===== src/rtl/uop_fetch_multi.sv =====
// uop_fetch_multi: microcode fetch unit between the uop store and decode.
// Reads one uop word per cycle from a synchronous store (1-cycle latency) and
// delivers FETCH_WIDTH instruction slots per word through a small output queue.
// Ports:
//   clk, reset         clock, synchronous active-high reset
//   flush, flush_addr  drop queue and in-flight read, restart fetch at flush_addr
//   uop_rd_en, uop_addr, uop   uop store read port (data valid 1 cycle after strobe)
//   out_valid, out_ready       head-of-queue handshake
//   out_instr, out_tag, out_slot_valid   head entry fields, slot i in lane i
//   stalled, halted, queue_count         status
module uop_fetch_multi #(
    parameter int unsigned UOP_BUF_SIZE      = 128,
    parameter int unsigned FETCH_WIDTH       = 2,
    parameter int unsigned MAX_PREDICT_DEPTH = 3,
    parameter int unsigned TAG_BITS          = $clog2(MAX_PREDICT_DEPTH),
    parameter int unsigned QUEUE_DEPTH       = 4,
    parameter int unsigned RESET_ADDR        = 0,
    parameter int unsigned UOP_BUF_WIDTH     = FETCH_WIDTH*(32+TAG_BITS)+FETCH_WIDTH+1
) (
    input  logic                                clk,
    input  logic                                reset,
    input  logic                                flush,
    input  logic [$clog2(UOP_BUF_SIZE)-1:0]     flush_addr,
    output logic                                uop_rd_en,
    output logic [$clog2(UOP_BUF_SIZE)-1:0]     uop_addr,
    input  logic [UOP_BUF_WIDTH-1:0]            uop,
    output logic                                out_valid,
    input  logic                                out_ready,
    output logic [FETCH_WIDTH*32-1:0]           out_instr,
    output logic [FETCH_WIDTH*TAG_BITS-1:0]     out_tag,
    output logic [FETCH_WIDTH-1:0]              out_slot_valid,
    output logic                                stalled,
    output logic                                halted,
    output logic [$clog2(QUEUE_DEPTH+1)-1:0]    queue_count
);

    localparam int unsigned AW    = $clog2(UOP_BUF_SIZE);
    localparam int unsigned QCW   = $clog2(QUEUE_DEPTH+1);
    localparam int unsigned PW    = $clog2(QUEUE_DEPTH);
    localparam int unsigned PLW   = UOP_BUF_WIDTH - 1;   // stored payload: word without end bit
    localparam int unsigned INS_W = FETCH_WIDTH*32;
    localparam int unsigned TAG_W = FETCH_WIDTH*TAG_BITS;

    typedef enum logic {
        ST_RUN  = 1'b0,
        ST_HALT = 1'b1
    } state_e;

    state_e           state_q;
    logic [AW-1:0]    pc_q;
    logic             pending_q;
    logic [QCW-1:0]   count_q;
    logic [PW-1:0]    head_q;
    logic [PW-1:0]    tail_q;
    logic [PLW-1:0]   mem_q [QUEUE_DEPTH];

    logic             run_c;
    logic             credit_c;
    logic             issue_c;
    logic             enq_c;
    logic             end_c;
    logic             pop_c;
    logic [PLW-1:0]   head_w;

    function automatic logic [PW-1:0] ptr_inc(input logic [PW-1:0] p);
        return (32'(p) == QUEUE_DEPTH - 1) ? '0 : p + PW'(1);
    endfunction

    // Credit counts the in-flight read so a response always finds a free entry.
    assign credit_c = (32'(count_q) + 32'(pending_q)) < QUEUE_DEPTH;
    assign run_c    = (state_q == ST_RUN) && !reset && !flush;
    assign issue_c  = run_c && credit_c;
    assign enq_c    = pending_q && !flush && !reset;
    assign end_c    = enq_c && uop[UOP_BUF_WIDTH-1];

    assign uop_rd_en   = issue_c;
    assign uop_addr    = pc_q;
    assign stalled     = run_c && !credit_c;
    assign halted      = (state_q == ST_HALT);
    assign queue_count = count_q;

    // Head entry; flush and reset hide it for the cycle so no pop can occur.
    assign out_valid = (count_q != '0) && !flush && !reset;
    assign pop_c     = out_valid && out_ready;
    assign head_w    = (count_q != '0) ? mem_q[head_q] : '0;

    assign out_instr      = head_w[INS_W-1:0];
    assign out_tag        = head_w[INS_W +: TAG_W];
    assign out_slot_valid = head_w[INS_W+TAG_W +: FETCH_WIDTH];

    // Control state: run/halt, pc, in-flight read and queue pointers.
    always_ff @(posedge clk) begin
        if (reset) begin
            state_q   <= ST_RUN;
            pc_q      <= AW'(RESET_ADDR);
            pending_q <= 1'b0;
            count_q   <= '0;
            head_q    <= '0;
            tail_q    <= '0;
        end else if (flush) begin
            state_q   <= ST_RUN;
            pc_q      <= flush_addr;
            pending_q <= 1'b0;
            count_q   <= '0;
            head_q    <= '0;
            tail_q    <= '0;
        end else begin
            // A read issued alongside an arriving end word is dropped (never enqueued).
            pending_q <= issue_c && !end_c;
            if (issue_c && !end_c) begin
                pc_q <= pc_q + AW'(1);
            end
            if (end_c) begin
                state_q <= ST_HALT;
            end
            if (enq_c) begin
                tail_q <= ptr_inc(tail_q);
            end
            if (pop_c) begin
                head_q <= ptr_inc(head_q);
            end
            case ({enq_c, pop_c})
                2'b10:   count_q <= count_q + QCW'(1);
                2'b01:   count_q <= count_q - QCW'(1);
                default: count_q <= count_q;
            endcase
        end
    end

    // Queue storage; no reset needed, occupancy is tracked by count_q.
    always_ff @(posedge clk) begin
        if (enq_c) begin
            mem_q[tail_q] <= uop[PLW-1:0];
        end
    end

    a_no_overflow: assert property (@(posedge clk) disable iff (reset)
        !(enq_c && !pop_c && (32'(count_q) == QUEUE_DEPTH)));

endmodule


===== config.mk =====
export PLATFORM = asap7
export DESIGN_NAME = uop_fetch_multi
export DESIGN_NICKNAME = d
export VERILOG_FILES = /design/src/rtl/uop_fetch_multi.sv
export SDC_FILE = /design/constraint.sdc
export NUM_CORES = 1
export LEC_CHECK = 0
export ABC_AREA = 1
export BUFFER_PORTS_ARGS = -buffer_cell BUFx2_ASAP7_75t_R
export CAP_MARGIN = 10
export CORE_UTILIZATION = 50
export CORNER = TC
export DETAILED_ROUTE_END_ITERATION = 10
export GPL_ROUTABILITY_DRIVEN = 1
export HOLD_SLACK_MARGIN = 2.0
export PLACE_DENSITY = 0.73
export SYNTH_ARGS = -nofsm -noshare
export SYNTH_HDL_FRONTEND = slang
export SYNTH_SLANG_ARGS = --single-unit

===== constraint.sdc =====
# times in ps, capacitances in fF
create_clock -name clk -period 770 [get_ports clk]
set_input_delay 115.5 -clock clk [delete_from_list [all_inputs] [get_ports clk]]
set_output_delay 115.5 -clock clk [all_outputs]
set_load 1 [all_outputs]

===== asap7_excerpts/config.mk =====
# Some lines of asap7/config.mk
# A value set with ?= is a default, which the design's own settings replace.
export DONT_USE_CELLS          = *x1p*_ASAP7* *xp*_ASAP7*
export DONT_USE_CELLS          += SDF* ICG*
export IO_PLACER_H             ?= M4
export IO_PLACER_V             ?= M5
export MIN_ROUTING_LAYER       ?= M2
export MIN_CLK_ROUTING_LAYER   ?= M4
export MAX_ROUTING_LAYER       ?= M7

===== asap7_excerpts/tech.lef =====
# Some lines of asap7/lef/asap7_tech_1x_201209.lef
LAYER M1
  TYPE ROUTING ;
  DIRECTION VERTICAL ;
  PITCH 0.036 ;
  WIDTH 0.018 ;
END M1
LAYER M2
  TYPE ROUTING ;
  DIRECTION HORIZONTAL ;
  WIDTH 0.018 ;
  PITCH 0.045 0.036 ;
END M2
LAYER M3
  TYPE ROUTING ;
  DIRECTION VERTICAL ;
  PITCH 0.036 ;
  WIDTH 0.018 ;
END M3
LAYER M4
  TYPE ROUTING ;
  DIRECTION HORIZONTAL ;
  PITCH 0.048 ;
  WIDTH 0.024 ;
END M4
LAYER M5
  TYPE ROUTING ;
  DIRECTION VERTICAL ;
  PITCH 0.048 ;
  WIDTH 0.024 ;
END M5
LAYER M6
  TYPE ROUTING ;
  DIRECTION HORIZONTAL ;
  PITCH 0.064 ;
  WIDTH 0.032 ;
END M6
LAYER M7
  TYPE ROUTING ;
  DIRECTION VERTICAL ;
  PITCH 0.064 ;
  WIDTH 0.032 ;
  TYPE ROUTING ;
  DIRECTION VERTICAL ;
END M7
# Some lines of asap7/lef/asap7sc7p5t_28_R_1x_220121a.lef
SITE asap7sc7p5t
  CLASS CORE ;
  SIZE 0.054 BY 0.270 ;
END asap7sc7p5t

===== asap7_excerpts/setRC.tcl =====
# Some lines of asap7/setRC.tcl
# Resistance in kohm and capacitance in fF, per um of wire. Final timing uses extracted values instead.
set_layer_rc -layer M2 -resistance 4.62311E-02 -capacitance 1.84542E-01
set_layer_rc -layer M3 -resistance 3.63251E-02 -capacitance 1.53955E-01
set_layer_rc -layer M4 -resistance 2.03083E-02 -capacitance 1.89434E-01
set_layer_rc -layer M5 -resistance 1.93005E-02 -capacitance 1.71593E-01
set_layer_rc -layer M6 -resistance 1.18619E-02 -capacitance 1.76146E-01
set_layer_rc -layer M7 -resistance 1.25311E-02 -capacitance 1.47030E-01
set_wire_rc -signal -resistance 3.23151E-02 -capacitance 1.73323E-01
set_wire_rc -clock -resistance 5.13971E-02 -capacitance 1.44549E-01

===== asap7_excerpts/cells.lib =====
/* Parts of the Liberty data used for synthesis and timing (excerpt, values as in the source). It
   holds, for a selection of cell families, the type with the most total area after synthesis (run
   1). Some cells of the worst setup path after layout (run 1) are included. Some of that path's
   arcs have their delay table, with only the index points near the path's slews and loads. Where
   several tables fit an arc's edges, the slowest sets its delay; tables that set no delay on this
   path are left out. Further tables are examples, with their first few index points only. Units and
   nominal conditions, the same in each file, are given once. Everything else is left out. */
/* asap7/lib/NLDM/asap7sc7p5t_AO_RVT_TT_nldm_211120.lib.gz */
library (asap7sc7p5t_AO_RVT_TT_nldm_211120) {
  delay_model : table_lookup;
  capacitive_load_unit (1,ff);
  leakage_power_unit : "1pW";
  time_unit : "1ps";
  voltage_unit : "1V";
  input_threshold_pct_fall : 50;
  input_threshold_pct_rise : 50;
  nom_temperature : 25;
  nom_voltage : 0.7;
  output_threshold_pct_fall : 50;
  output_threshold_pct_rise : 50;
  slew_lower_threshold_pct_fall : 10;
  slew_lower_threshold_pct_rise : 10;
  slew_upper_threshold_pct_fall : 90;
  slew_upper_threshold_pct_rise : 90;
  operating_conditions (PVT_0P7V_25C) {
    process : 1;
    temperature : 25;
    voltage : 0.7;
  }
  lu_table_template (delay_template_7x7_x1) {
    variable_1 : input_net_transition;
    variable_2 : total_output_net_capacitance;
  }
  power_lut_template (power_template_7x7_x1) {
    variable_1 : input_transition_time;
    variable_2 : total_output_net_capacitance;
  }
  cell (AO21x1_ASAP7_75t_R) {
    area : 0.08748;
    leakage_power () {
      value : 121.333;
    }
    pin (Y) {
      direction : output;
      function : "(A1 * A2) + (B)";
      timing () {
        related_pin : "A1";
        timing_sense : positive_unate;
        timing_type : combinational;
        cell_fall (delay_template_7x7_x1) {
          index_1 ("40, 80, 160");
          index_2 ("0.72, 1.44, 2.88");
          values ( \
            "29.9196, 33.0527, 38.3962", \
            "37.4254, 40.6912, 46.1233", \
            "47.9508, 51.4268, 57.055" \
          );
        }
      }
      timing () {
        related_pin : "B";
        timing_sense : positive_unate;
        timing_type : combinational;
        when : "(!A1 * A2)";
        cell_fall (delay_template_7x7_x1) {
          index_1 ("10, 20");
          index_2 ("0.72, 1.44, 2.88");
          values ( \
            "22.0584, 25.1099, 30.3734", \
            "24.6174, 27.6486, 32.9208" \
          );
        }
      }
      internal_power () {
        related_pin : "B";
        when : "(!A1 * !A2)";
        rise_power (power_template_7x7_x1) {
          index_1 ("5, 10, 20");
          index_2 ("0.72, 1.44, 2.88");
          values ( \
            "0.101072, 0.105126, 0.108445", \
            "0.096912, 0.100737, 0.104178", \
            "0.092836, 0.0960597, 0.100402" \
          );
        }
      }
    }
    pin (A1) {
      direction : input;
      capacitance : 0.556025;
    }
    pin (A2) {
      direction : input;
      capacitance : 0.57002;
    }
    pin (B) {
      direction : input;
      capacitance : 0.570737;
    }
  }
  cell (AOI21x1_ASAP7_75t_R) {
    area : 0.11664;
    pin (Y) {
      direction : output;
      function : "(!A1 * !B) + (!A2 * !B)";
      timing () {
        related_pin : "A2";
        timing_sense : negative_unate;
        timing_type : combinational;
        cell_rise (delay_template_7x7_x1) {
          index_1 ("10, 20");
          index_2 ("0.72, 1.44");
          values ( \
            "11.6247, 14.4887", \
            "14.1163, 17.1697" \
          );
        }
      }
    }
    pin (A1) {
      direction : input;
      capacitance : 1.11252;
    }
    pin (A2) {
      direction : input;
      capacitance : 0.963289;
    }
    pin (B) {
      direction : input;
      capacitance : 1.13437;
    }
  }
}
/* asap7/lib/NLDM/asap7sc7p5t_INVBUF_RVT_TT_nldm_220122.lib.gz */
library (asap7sc7p5t_INVBUF_RVT_TT_nldm_211120) {
  lu_table_template (delay_template_7x7_x1) {
    variable_1 : input_net_transition;
    variable_2 : total_output_net_capacitance;
  }
  cell (BUFx2_ASAP7_75t_R) {
    area : 0.0729;
    leakage_power () {
      value : 136.426;
    }
    pin (Y) {
      direction : output;
      function : "A";
      timing () {
        related_pin : "A";
        timing_sense : positive_unate;
        timing_type : combinational;
        cell_rise (delay_template_7x7_x1) {
          index_1 ("10, 20, 40, 80");
          index_2 ("1.44, 2.88");
          values ( \
            "18.9382, 22.2233", \
            "22.2077, 25.515", \
            "27.6291, 31.04", \
            "34.9755, 38.488" \
          );
        }
      }
    }
    pin (A) {
      direction : input;
      capacitance : 0.534279;
    }
  }
  cell (BUFx6f_ASAP7_75t_R) {
    area : 0.1458;
    pin (Y) {
      direction : output;
      function : "A";
      timing () {
        related_pin : "A";
        timing_sense : positive_unate;
        timing_type : combinational;
        cell_fall (delay_template_7x7_x1) {
          index_1 ("80, 160, 320");
          index_2 ("23.04, 46.08");
          values ( \
            "49.1103, 61.9839", \
            "61.3466, 74.2953", \
            "78.3292, 91.6669" \
          );
        }
      }
    }
    pin (A) {
      direction : input;
      capacitance : 1.20287;
    }
  }
  cell (INVx4_ASAP7_75t_R) {
    area : 0.08748;
    pin (Y) {
      direction : output;
      function : "!A";
      timing () {
        related_pin : "A";
        timing_sense : negative_unate;
        timing_type : combinational;
        cell_fall (delay_template_7x7_x1) {
          index_1 ("160, 320");
          index_2 ("23.04, 46.08, 92.16, 184.32");
          values ( \
            "62.9161, 92.1205, 134.655, 209.699", \
            "84.6504, 124.323, 182.389, 268.219" \
          );
        }
      }
    }
    pin (A) {
      direction : input;
      capacitance : 2.33645;
    }
  }
}
/* asap7/lib/NLDM/asap7sc7p5t_OA_RVT_TT_nldm_211120.lib.gz */
library (asap7sc7p5t_OA_RVT_TT_nldm_211120) {
  cell (OAI21x1_ASAP7_75t_R) {
    area : 0.11664;
    leakage_power () {
      value : 140.085;
    }
    pin (Y) {
      direction : output;
      function : "(!A1 * !A2) + (!B)";
    }
    pin (A1) {
      direction : input;
      capacitance : 1.1124;
    }
    pin (A2) {
      direction : input;
      capacitance : 0.952497;
    }
    pin (B) {
      direction : input;
      capacitance : 1.25069;
    }
  }
}
/* asap7/lib/NLDM/asap7sc7p5t_SEQ_RVT_TT_nldm_220123.lib */
library (asap7sc7p5t_SEQ_RVT_TT_nldm_220123) {
  lu_table_template (delay_template_7x7) {
    variable_1 : input_net_transition;
    variable_2 : total_output_net_capacitance;
  }
  power_lut_template (passive_power_template_7x1) {
    variable_1 : input_transition_time;
  }
  cell (DFFHQNx1_ASAP7_75t_R) {
    area : 0.2916;
    leakage_power () {
      value : 229.737;
    }
    pin (QN) {
      direction : output;
      function : "IQN";
    }
    pin (CLK) {
      direction : input;
      capacitance : 0.474736;
      internal_power () {
        when : "(!D * !QN)";
        fall_power (passive_power_template_7x1) {
          index_1 ("5, 10, 20");
          values ( \
            "0.573837, 0.570405, 0.564506" \
          );
        }
      }
    }
    pin (D) {
      direction : input;
      capacitance : 0.558822;
    }
    ff (IQN,IQNN) {
      clocked_on : "CLK";
      next_state : "!D";
    }
  }
  cell (DFFHQNx3_ASAP7_75t_R) {
    area : 0.32076;
    pin (QN) {
      direction : output;
      function : "IQN";
      timing () {
        related_pin : "CLK";
        timing_sense : non_unate;
        timing_type : rising_edge;
        cell_rise (delay_template_7x7) {
          index_1 ("5, 10, 20, 40");
          index_2 ("46.08, 92.16");
          values ( \
            "135.137, 196.865", \
            "136.909, 198.635", \
            "140.142, 201.869", \
            "145.583, 207.311" \
          );
        }
      }
    }
    pin (CLK) {
      direction : input;
      capacitance : 0.475262;
    }
    pin (D) {
      direction : input;
      capacitance : 0.55868;
    }
    ff (IQN,IQNN) {
      clocked_on : "CLK";
      next_state : "!D";
    }
  }
}
/* asap7/lib/NLDM/asap7sc7p5t_SIMPLE_RVT_TT_nldm_211120.lib.gz */
library (asap7sc7p5t_SIMPLE_RVT_TT_nldm_211120) {
  cell (NOR2x1_ASAP7_75t_R) {
    area : 0.08748;
    leakage_power () {
      value : 82.0628;
    }
    pin (Y) {
      direction : output;
      function : "(!A * !B)";
    }
    pin (A) {
      direction : input;
      capacitance : 1.00136;
    }
    pin (B) {
      direction : input;
      capacitance : 1.01718;
    }
  }
}

* After elaboration in Yosys (flattened, before gate mapping)
Memories as Yosys holds them, arrays and structs flattened. A register that Yosys moved wholly into a read port is not among the register bits.
Cells that the tools add are included.
** Word-level totals
- Input bits :: 82
- Bits in writable memories :: 280
- Memories :: 1
- Word-level logic and storage cells :: 48
- Output and inout port bits :: 84
- Flip-flop bits (word level) :: 16
** Memory list
- mem_q :: depth 4, width 70, read ports 1, clocked after Yosys merged registers in 1, wr ports 1, line 55 : logic [PLW-1:0] mem_q [QUEUE_DEPTH];
** Operators by class
- Equal/unequal tests :: 4
- $lt $le $gt $ge :: 1
- Multiplexer cells :: 10
- Add/sub/neg operators :: 6
- Reductions and logical operators :: 19
- Bitwise gates (word level) :: 1
** Operators with widths (count)
- $mux 70 :: 1
- $mux 7 :: 2
- $logic_and 1x1->1 :: 11
- $mux 2 :: 4
- $add 7x1->7 const B :: 1
- $eq 2x2->1 const B :: 3
- $pmux 3 s2 :: 1
- $add 2x1->2 const B :: 2
- $add 3x1->4 :: 1
- $logic_not 1->1 :: 4
- $lt 4x3->1 const B :: 1
- $reduce_bool 2->1 :: 2
- $add 3x1->3 const B :: 1
- $reduce_bool 3->1 :: 1
- $sub 3x1->3 const B :: 1
- $eq 2x1->1 const B :: 1
- $mux 1 :: 2
- $reduce_or 2->1 :: 1
- $not 1->1 :: 1

* Longest topological paths before layout
Gate-level depths: netlist (run 1).
- Word-level depth :: 8
- Mapped depth :: 9

* Worst setup path before layout (run 1)
OpenSTA, ideal clock, no wires.
- Path kind :: reg-to-output
- From :: register with a tool-made name
- To :: output out_instr[39]
- Cell stages (with the launch flop) :: 8
- Required time :: 654.5 ps
- Arrival time :: 210.9 ps
- Slack :: 443.6 ps
- Path buffers :: 3
- Cell sequence :: DFFHQNx1 BUFx2 INVx1 BUFx2 BUFx2 AO21x1 AO21x1 AOI21x1
** RTL lines
- end: declaration :: line 29 : output logic [FETCH_WIDTH*32-1:0] out_instr,

* The excerpt's cells in the synthesized netlist (run 1)
** Cells by type
- DFFHQNx1 :: count 298, area of all instances 86.897 um^2
- AO21x1 :: count 553, area of all instances 48.376 um^2
- NOR2x1 :: count 293, area of all instances 25.632 um^2
- AOI21x1 :: count 78, area of all instances 9.098 um^2
- BUFx2 :: count 73, area of all instances 5.322 um^2
- OAI21x1 :: count 11, area of all instances 1.283 um^2
- BUFx6f :: count 6, area of all instances 0.875 um^2
- types not in the excerpt (20) :: count 131, area of all instances 13.399 um^2
- all cells :: count 1443, area of all instances 190.881 um^2

* Slew, load and delay along the final worst setup path (run 1)
Loads are pin plus wire capacitance. Wire resistance can move a delay away from a plain table lookup.
** Launch
- Path kind :: reg-to-output
- Launch clock arrival :: 94.9 ps
** Arc by arc
- DFFHQNx3 :: arc CLK to QN, transitions rise to rise, input wire delay 0.0 ps, slew at the input 14.3 ps, output load 57.56 fF, cell delay 145.7 ps, arrival at the output 240.6 ps
- INVx4 :: arc A to Y, transitions rise to fall, input wire delay 21.1 ps, slew at the input 208.5 ps, output load 68.32 fF, cell delay 107.9 ps, arrival at the output 369.5 ps
- BUFx6f :: arc A to Y, transitions fall to fall, input wire delay 9.3 ps, slew at the input 188.7 ps, output load 39.14 fF, cell delay 62.0 ps, arrival at the output 440.8 ps
- AO21x1 :: arc A1 to Y, transitions fall to fall, input wire delay 31.3 ps, slew at the input 111.5 ps, output load 0.70 fF, cell delay 41.4 ps, arrival at the output 513.5 ps
- AO21x1 :: arc B to Y, transitions fall to fall, input wire delay 0.1 ps, slew at the input 12.8 ps, output load 1.07 fF, cell delay 24.2 ps, arrival at the output 537.8 ps
- AOI21x1 :: arc A2 to Y, transitions fall to rise, input wire delay 0.1 ps, slew at the input 15.9 ps, output load 0.95 fF, cell delay 14.0 ps, arrival at the output 551.9 ps
- BUFx2 :: arc A to Y, transitions rise to rise, input wire delay 0.1 ps, slew at the input 33.3 ps, output load 1.15 fF, cell delay 25.1 ps, arrival at the output 577.1 ps
** At the end point
- Arrival time :: 577.2 ps
- Required time :: 654.5 ps
- Slack :: 77.3 ps

==> results.md, run 1 <==
* MaxCap Viol Count at 0
* Register share of total power at 0.520
* Final Skew at 7.237 ps
* Hold buffers post-CTS at 0
* Antenna Nets Post-Route at 0
* Hold path start: reset
* Hold Path Depth at 2
* Reg2reg start: pending_q
* Total Wirelength at 3.724 mm
* Register area at 86.94 sq um
* Power Density at 5010 nW/um^2
* Synth Flop Type: DFFHQNx1
* Drt drc at 0
* Final Wtd Congestion at 0.5412
* Hold Path End: uop_addr[1]
* CTS Sinks at 298
* Actual slew at the worst max-slew pin at 251.5 ps
* Synth Register Bits at 298
* Starting Density at 0.5037
* Congestion Overflow GR at 0
* Switching Power at 0.2368 mW
* Fillcell total at 1979
* FF-to-FF End: mem_q[3][63]
* Top layer in use: M5
* WL M3 at 1.727 mm
* Reg clk slew, reported paths at 15 ps
* Final Hold Viols at 0
* R2r setup slk at 368 ps
* M4 WL at 348 um
* Leakage at 185.4 nW
* Crit end category: primary output
* CTS Root Cell: BUFx4
* Die H at 21.54 um
* Worst vdd ir at 1348 uV
* Setup TNS Final at 0 ps
* I/O Pins at 166
* Synth warn at 1
* Vias at 12.58k
* CP max FO at 88
* DR iter-0 viols at 357
* CTS buffer count at 37
* DRT Pass-1 Iters at 4
* Ys async rst share at 0
* Cell Chain, Critical Path: INVx4 > BUFx6f > AO21x1 > AO21x1 > AOI21x1 > BUFx2
* Switching Share at 0.2293
* Slowest CP cell: DFFHQNx3
* M2 wire length at 1.517 mm
* I/O Buffers at 165
* Max Freq at 1444 MHz
* Clock buffer depth at 3
* Core Region at 379.0 sq um
* Logic gate share of total power at 0.131
* Post-CTS Setup Bufs at 0
* Largest net degree at the start of global routing at 119
* Setup CP Type: flop to primary output
* Rows at 72
* Final setup violation count at 0
* Synthesis-to-finish area growth at 8.028%
* CTS tree: built
* Global-route wire length before repair at 5.864 mm
* Post-Syn Area at 190.9 sq um
* Number of nets in the layout at 1623
* Cell mode on critical path: AO21x1
* Final period utilization at 0.8997
* Slew Limit Headroom at 0.2141
* Cells after synthesis at 1443
* Total power at 1.033 mW
* Overall Global Routing Usage at 0.09643
* DPL Wire Length at 2.218 mm
* Final min period at 692.7 ps
* FF-to-FF path depth at 7
* Multi-input logic area at 91.59 sq um
* Slew Limit Fails at 0
* Critical Path Start Type: flop
* Largest stage delay on the critical path at 146 ps
* Avg Cell Area, Syn at 0.1323 sq um
* Vias in the first global route at 12.01k
* Die width at 21.54 um
* Req. time, crit path at 655 ps
* Status: finished clean
* RSZ-0062 raised after global routing: false
* Post-Syn Nets at 1525
* DIE AREA at 463.9 sq um
* Share of cells above drive strength 1 at 0.1783
* Post-DR wirelength/cell at 2.179 um
* CP arrival at 577 ps
* Seq/Total Area, Yosys at 0.4552
* Vias per std cell at 7.362
* Clock latency at the later pin of the worst-skew pair at 96 ps
* Diode count at 0
* Int Power at 0.7960 mW
* CTS resizes at 0
* Post-synthesis cell type count at 27
* Hold WC Path Type: input pin to flop
* Clock power frac at 0.350
* Clock H-tree levels at 2
layer usage:
layer  vias up  GRT usage
M1        5079          -
M2        6748     0.2241
M3         618     0.1914
M4         137    0.03043
M5           0    0.02595
M6           0          0
M7           -          0
per-stage QoR:
stage          instance area [sq um]    util  hold slack, ps  std cells  worst slack, ps
2_1_floorplan                  190.9       -           66.56       1443            443.6
3_3_place_gp                   197.5  0.5213           62.94       1646            196.3
3_5_place_dp                   197.5  0.5213           63.83       1646            202.5
4_1_cts                        206.2  0.5441           37.01       1709            97.29
5_1_grt                        206.2  0.5441           35.22       1709            58.44
6_report                       206.2  0.5441           41.94       1709            77.26
critical path, delay by kind of cell (launching register included):
kind	cells	cell delay [ps]
buffers and inverters	3	195
flip-flops	1	146
AO/OA/AOI/OAI	3	80
kinds of logic (layout without fill, tap and decap cells):
| group | after synthesis | count (layout) | synth area share |
|---|---|---|---|
| compound gates | 658 | 658 | 0.3171 |
| simple gates | 336 | 336 | 0.1586 |
| flops | 298 | 298 | 0.4552 |
| buf+inv | 146 | 268 | 0.06493 |
| xor+xnor | 5 | 5 | 0.004201 |
flip-flops by register name (all words and copies together) (netlist names), named ones only:
signal and flops:
halted 1, uop_addr 7, tail_q 2, pending_q 1
queue_count 3, head_q 2, mem_q 280
power by group through the flow:
stage	Sequential [mW]	Clock (mW)	Combinational, mW
2_1_floorplan	0.548	0	0.114
3_5_place_dp	0.550	0	0.135
4_1_cts	0.537	0.366	0.135
6_report	0.537	0.361	0.135
3_3_place_gp	0.550	0	0.134
5_1_grt	0.538	0.381	0.142
synthesized netlist by cell type, types with 2 or more instances:
cell | count | area share
OA21x2 | 3 | 0.0016
INVx1 | 26 | 0.0060
NOR2x1 | 293 | 0.13
XOR2x2 | 5 | 0.0042
NAND3x1 | 7 | 0.0059
BUFx6f | 6 | 0.0046
OAI21x1 | 11 | 0.0067
BUFx3 | 29 | 0.013
AND2x2 | 8 | 0.0037
NAND2x1 | 14 | 0.0064
BUFx12f | 8 | 0.011
DFFHQNx1 | 298 | 0.46
BUFx2 | 73 | 0.028
AO21x2 | 10 | 0.0053
NOR2x2 | 3 | 0.0023
AOI21x1 | 78 | 0.048
BUFx4f | 3 | 0.0018
AO21x1 | 553 | 0.25
NAND2x2 | 2 | 0.0015
AND3x1 | 6 | 0.0027
how the worst max path moves through the flow:
stage                     start             to  slack (ps)  cells past startpoint
after floorplan            flop  out_instr[39]         444                      7
after global routing       flop  out_instr[25]          58                      6
after global placement     flop  out_instr[26]         196                      6
final                      flop  out_instr[26]          77                      6
after CTS                  flop  out_instr[25]          97                      6
after detailed placement   flop  out_instr[25]         202                      6
layout make-up:
class                   instances  share of cell area
multi-input cells             999              0.4442
flip-flops and latches        298              0.4216
repair buffers                178             0.06554
clock buffers                  62             0.04165
well taps                     144             0.02036
inverters                      27            0.006293
clock inverters                 1           0.0003535
placed cells by master (no fill, tap or decap), types with 5 or more instances in the layout:
master / netlist / routed
BUFx4: 0 / 5
NAND2x1: 14 / 14
BUFx10: 0 / 5
AO21x2: 10 / 10
INVx1: 26 / 23
AOI21x1: 78 / 78
BUFx2: 73 / 183
AND2x2: 8 / 8
BUFx3: 29 / 8
AO21x1: 553 / 553
OAI21x1: 11 / 11
NOR2x1: 293 / 293
XOR2x2: 5 / 5
DFFHQNx1: 298 / 296
NAND3x1: 7 / 7
AND3x1: 6 / 6
BUFx8: 0 / 32
Power figures use the tool's default switching activity.
==> run 2, diff against run 1 <==
--- a/config.mk
+++ b/config.mk
@@ -8,12 +8,14 @@
 export ABC_AREA = 1
 export BUFFER_PORTS_ARGS = -buffer_cell BUFx2_ASAP7_75t_R
 export CAP_MARGIN = 10
+export CELL_PAD_IN_SITES_DETAIL_PLACEMENT = 1
+export CELL_PAD_IN_SITES_GLOBAL_PLACEMENT = 1
 export CORE_UTILIZATION = 50
 export CORNER = TC
 export DETAILED_ROUTE_END_ITERATION = 10
 export GPL_ROUTABILITY_DRIVEN = 1
 export HOLD_SLACK_MARGIN = 2.0
-export PLACE_DENSITY = 0.73
+export PLACE_DENSITY = 0.88
 export SYNTH_ARGS = -nofsm -noshare
 export SYNTH_HDL_FRONTEND = slang
 export SYNTH_SLANG_ARGS = --single-unit
==> run 2 against run 1 <==
Core utilization barely moved. Clock power barely moved. Sequential power barely moved. Highest routed layer unchanged. Critical endpoint is now out_instr[9]. Non-clock buffer count fell by 1. Largest power group unchanged.
==> results.md, run 2 (synthesized netlist as in run 1, its figures left out) <==
* Status: finished clean
* Most frequent cells in the layout: 553 x AO21x1, 296 x DFFHQNx1, 293 x NOR2x1
* Drt drc at 0 (unchanged)
* Largest register by flop count: mem_q
* FF-to-FF End: tail_q[1]
* Global-route wire length before repair at 6.234 mm (+6.3%)
* Cell Chain, Critical Path: INVx4 > BUFx3 > AO21x1 > AO21x1 > AOI21x1 > BUFx2
* Rows at 72 (unchanged)
* Max reg flops at 280 (unchanged)
* Vias in the first global route at 12.74k (+6.1%)
* Setup CP Type: flop to primary output
* I/O Buffers at 165 (unchanged)
* Die width at 21.54 um (unchanged)
* Final period utilization at 0.7582 (-0.1414)
* Final Wtd Congestion at 0.5336 (-1.4%)
* Worst vdd ir at 1511 uV (+12%)
* CTS resizes at 0 (unchanged)
* Setup TNS Final at 0 ps (unchanged)
* R2r setup slk at 356 ps (-12 ps)
* Req. time, crit path at 655 ps (about the same)
* Total power at 1.036 mW (+0.31%)
* Hold WC Path Type: input pin to flop
* Synthesis-to-finish area growth at 8.097% (about the same)
* Final min period at 583.8 ps (-108.9 ps)
* Clock latency at the later pin of the worst-skew pair at 98 ps (+3 ps)
* Final Skew at 7.705 ps (+0.4678 ps)
* Actual slew at the worst max-slew pin at 268.6 ps (+17.13 ps)
* Diode count at 0 (unchanged)
* Most common cell after layout, fill and taps aside: AO21x1
* Largest stage delay on the critical path at 85 ps (-61 ps)
* Crit end category: primary output
* MaxCap Viol Count at 0 (unchanged)
* Starting Density at 0.5037 (unchanged)
* Slew Limit Fails at 0 (unchanged)
* Die H at 21.54 um (unchanged)
* Fillcell total at 2539 (+28%)
* RSZ-0062 raised after global routing: false
* Reg clk slew, reported paths at 16 ps (about the same)
* CTS Sinks at 298 (unchanged)
* Total Wirelength at 3.924 mm (+5.4%)
* I/O Pins at 166 (unchanged)
* Antenna Nets Post-Route at 0 (unchanged)
* Clock H-tree levels at 2 (unchanged)
* Final Hold Viols at 0 (unchanged)
* Clock buffer depth at 3 (unchanged)
* Largest net degree at the start of global routing at 141 (+18%)
* Slowest CP cell: INVx4
* Vias per std cell at 7.557 (+2.6%)
* Critical Path Start Type: flop
* CTS tree: built
* Share of cells above drive strength 1 at 0.1772 (-0.001051)
* Overall Global Routing Usage at 0.1021 (+0.005644)
* Congestion Overflow GR at 0 (unchanged)
* DRT Pass-1 Iters at 4 (unchanged)
* Post-CTS Setup Bufs at 0 (unchanged)
* CP arrival at 468 ps (-109 ps)
* Power Density at 5022 nW/um^2 (+0.24%)
* Max Freq at 1713 MHz (+19%)
* CTS Root Cell: BUFx4
* Worst setup path end: out_instr[9]
* Slew Limit Headroom at 0.1605 (-0.05353)
* Cell mode on critical path: AO21x1
* Hold buffers post-CTS at 0 (unchanged)
* FF-to-FF path depth at 7 (unchanged)
* Post-DR wirelength/cell at 2.299 um (+5.5%)
* Leakage at 185.9 nW (+0.24%)
* CP max FO at 115 (+31%)
* DR iter-0 viols at 263 (-26%)
* CTS buffer count at 37 (unchanged)
* Number of nets in the layout at 1622 (-0.062%)
* Reg2reg start: pending_q
* DIE AREA at 463.9 sq um (unchanged)
* Core Region at 379.0 sq um (unchanged)
* Final setup violation count at 0 (unchanged)
* DPL Wire Length at 2.328 mm (+5.0%)
* Vias at 12.90k (+2.5%)
run 2: changes by cell type in the layout (fill, tap and decap cells not counted), sizes merged:
| cell | change |
|---|---|
| INV | +1 |
| BUF | -3 |
run 2: final cells by class:
type	count	area [sq um]	area share
clock buffers	60	8.558	0.04148
well taps	144	4.199	0.02035
flip-flops and latches	298	86.94	0.4214
clock inverters	2	0.1458	0.0007066
inverters	27	1.298	0.006289
repair buffers	177	13.60	0.06593
multi-input cells	999	91.59	0.4439
run 2: worst min path at each step:
stage	startpoint	end	slack, ps	cells past startpoint
6_report	reset	uop_addr[0]	38	2
3_5_place_dp	head_q[1]	flop	64	2
4_1_cts	reset	uop_addr[0]	32	2
2_1_floorplan	head_q[1]	flop	67	2
3_3_place_gp	head_q[1]	flop	62	2
5_1_grt	reset	uop_addr[1]	31	2
run 2: critical path: cells and delay by family (launching register included):
kind / cells / cell delay (ps)
buffers and inverters: 3 / 186
AOI/OAI and AO/OA: 3 / 58
DFF: 1 / 76
run 2: metal layers:
layer	track usage	wire, um
M7	0	0
M6	0	0
M3	0.2063	1872
M4	0.03119	352
M2	0.2391	1588
M5	0.02129	110
run 2: power by group:
group	internal [mW]	leakage [nW]	switching, mW
Clock	0.203	11.2	0.161
Combinational	0.0791	110	0.0567
Sequential	0.513	64.9	0.0231
Total	0.795	186	0.241
run 2: metrics by stage:
stage	cells	hold WS [ps]	util	worst slack (ps)	instance area, sq um
final	1707	38.26	0.5445	186.2	206.3
after global routing	1707	30.72	0.5445	173.1	206.3
after CTS	1707	32.30	0.5445	196.9	206.3
after detailed placement	1645	64.42	0.5215	262.7	197.6
after global placement	1645	62.49	0.5215	269.7	197.6
after floorplan	1443	66.56	-	443.6	190.9
==> run 3, diff against run 2 <==
--- a/config.mk
+++ b/config.mk
@@ -10,12 +10,12 @@
 export CAP_MARGIN = 10
 export CELL_PAD_IN_SITES_DETAIL_PLACEMENT = 1
 export CELL_PAD_IN_SITES_GLOBAL_PLACEMENT = 1
-export CORE_UTILIZATION = 50
+export CORE_UTILIZATION = 42
 export CORNER = TC
 export DETAILED_ROUTE_END_ITERATION = 10
 export GPL_ROUTABILITY_DRIVEN = 1
 export HOLD_SLACK_MARGIN = 2.0
-export PLACE_DENSITY = 0.88
+export PLACE_DENSITY = 0.79
 export SYNTH_ARGS = -nofsm -noshare
 export SYNTH_HDL_FRONTEND = slang
 export SYNTH_SLANG_ARGS = --single-unit
==> constraint.sdc (replaced) <==
# times in ps, capacitances in fF
create_clock -name clk -period 470 [get_ports clk]
set_input_delay 70.5 -clock clk [delete_from_list [all_inputs] [get_ports clk]]
set_output_delay 70.5 -clock clk [all_outputs]
set_load 1 [all_outputs]
==> run 3 against run 2 <==
Global-route usage shrank 1.5 points. Clock skew is essentially flat. Via count shrank 3.1%. Non-clock buffer count grew 19. Die area grew 17%. Hold slack lost 31 ps. Cell count shrank 0.18%. Register-to-register slack lost 230 ps. Worst setup slack lost 170 ps. Critical path depth is the same. Clock power grew 50%. Critical path type unchanged.
==> results.md, run 3 (synthesized netlist as in run 1, its figures left out) <==
* DR iter-0 viols at 278 (+5.7%)
* Hold WC Path Type: input pin to flop
* Setup TNS Final at 0 ps (unchanged)
* CTS buffer count at 17 (-54%)
* Critical Path Start Type: flop
* CP arrival at 380 ps (-88 ps)
* DPL Wire Length at 2.561 mm (+10%)
* Slew Limit Headroom at 0.3357 (+0.1751)
* Antenna Nets Post-Route at 0 (unchanged)
* Final setup violation count at 0 (unchanged)
* Die H at 23.32 um (+8.3%)
* Cell mode on critical path: AO21x1
* Cell Chain, Critical Path: INVx6 > BUFx3 > AO21x1 > AO21x1 > AOI21x1 > BUFx2
* RSZ-0062 raised after global routing: false
* Clock latency at the later pin of the worst-skew pair at 86 ps (-13 ps)
* Clock H-tree levels at 1 (-1)
* Overall Global Routing Usage at 0.08755 (-0.01452)
* I/O Pins at 166 (unchanged)
* Vias at 12.50k (-3.1%)
* Leakage at 191.2 nW (+2.9%)
* DIE AREA at 543.7 sq um (+17%)
* Actual slew at the worst max-slew pin at 212.6 ps (-56.04 ps)
* Final Wtd Congestion at 0.5211 (-2.3%)
* Max Freq at 2218 MHz
* Req. time, crit path at 400 ps (-255 ps)
* Status: finished clean
* Reg clk slew, reported paths at 18 ps (+2 ps)
* Slowest CP cell: DFFHQNx3
* Power Density at 7936 nW/um^2 (+58%)
* WHS at 7.100 ps (-31.16 ps)
* Final Hold Viols at 0 (unchanged)
* Number of nets in the layout at 1621 (-0.062%)
* Largest net degree at the start of global routing at 77 (-45%)
* CTS Sinks at 298 (unchanged)
* Worst vdd ir at 4028 uV (+170%)
* Global-route wire length before repair at 6.285 mm (+0.82%)
* I/O Buffers at 165 (unchanged)
* DRT Pass-1 Iters at 4 (unchanged)
* Final min period at 450.8 ps
* CTS Root Cell: BUFx8
* CTS tree: built
* Congestion Overflow GR at 0 (unchanged)
* Largest register by flop count: mem_q
* M2 wire length at 1.679 mm (+5.7%)
* Most common cell after layout, fill and taps aside: AO21x1
* Starting Density at 0.4260 (-0.07769)
* Clock buffer depth at 3 (unchanged)
* Drt drc at 0 (unchanged)
* Share of cells above drive strength 1 at 0.1693 (-0.007973)
* M4 WL at 283 um (-20%)
* Diode count at 0 (unchanged)
* Total power at 1.645 mW (+59%)
* Setup CP Type: flop to primary output
* MaxCap Viol Count at 0 (unchanged)
* Die width at 23.32 um (+8.3%)
* Vias per std cell at 7.333 (-3.0%)
* Rows at 78 (+8.3%)
* Crit end category: primary output
* Most frequent cells in the layout: 553 x AO21x1, 296 x DFFHQNx1, 293 x NOR2x1
* Slew Limit Fails at 0 (unchanged)
* Core Region at 448.1 sq um (+18%)
* Max reg flops at 280 (unchanged)
* Final Skew at 7.661 ps (-0.04425 ps)
* Total Wirelength at 3.989 mm (+1.7%)
* Post-DR wirelength/cell at 2.341 um (+1.8%)
* Vias in the first global route at 12.42k (-2.5%)
* Final period utilization at 0.9592
* CP max FO at 50 (-57%)
* WL M3 at 1.904 mm (+1.7%)
* Synthesis-to-finish area growth at 8.593%
* Largest stage delay on the critical path at 98 ps (+13 ps)
[run 3: where the power goes]
group	switching [mW]	leakage [nW]	internal, mW
clock	0.263	10.2	0.283
sequential	0.0378	64.9	0.839
combinational	0.0927	116	0.130
total	0.393	191	1.25
[run 3: path summary, 6_finish.rpt]
kind	endpoint	start	depth (start not counted)	slack [ps]
worst max-delay path	out_instr[29]	flop	6	19
worst min-delay path	halted	uop[70]	2	7
worst max register to register	mem_q[3][26]	pending_q	7	125
worst min register to register	flop	head_q[0]	1	65
[run 3: per-layer routing]
layer | share of wire | GRT usage | vias to the layer above
M1 | - | - | 5060
M2 | 0.42 | 0.2072 | 6870
M3 | 0.48 | 0.1791 | 446
M4 | 0.071 | 0.02136 | 119
M5 | 0.031 | 0.01813 | 0
M6 | 0 | 0 | 0
M7 | 0 | 0 | -
[run 3: critical path: cells and delay by family (launching register included)]
| kind | cells | cell delay (ps) |
|---|---|---|
| buf+inv | 3 | 121 |
| flops | 1 | 98 |
| compound gates | 3 | 69 |
[run 3: layout make-up]
cell class	instances	area, sq um
sequential	298	86.94
clock buffer	22	6.138
inverter	27	1.327
fill	2813	240.8
timing repair buffer	196	16.02
clock inverter	6	0.7144
tap	156	4.549
multi-input combinational	999	91.59
[run 3: what timing repair did]
action                                  4_1_cts  5_1_grt
hold buffers                                  0        0
endpoints found under the hold margin         0        0
setup buffers                                 0        0
resized for setup                             1        1
endpoints found under the setup margin        3       12
[run 3: stage by stage]
step / setup slack [ps] / instance area [sq um] / instances / utilization
2_1_floorplan: 188.6 / 190.9 / 1443 / -
3_3_place_gp: 83.30 / 200.4 / 1676 / 0.4473
3_5_place_dp: 77.52 / 200.4 / 1676 / 0.4473
4_1_cts: 5.397 / 207.3 / 1704 / 0.4626
5_1_grt: 2.767 / 207.3 / 1704 / 0.4626
6_report: 19.19 / 207.3 / 1704 / 0.4626
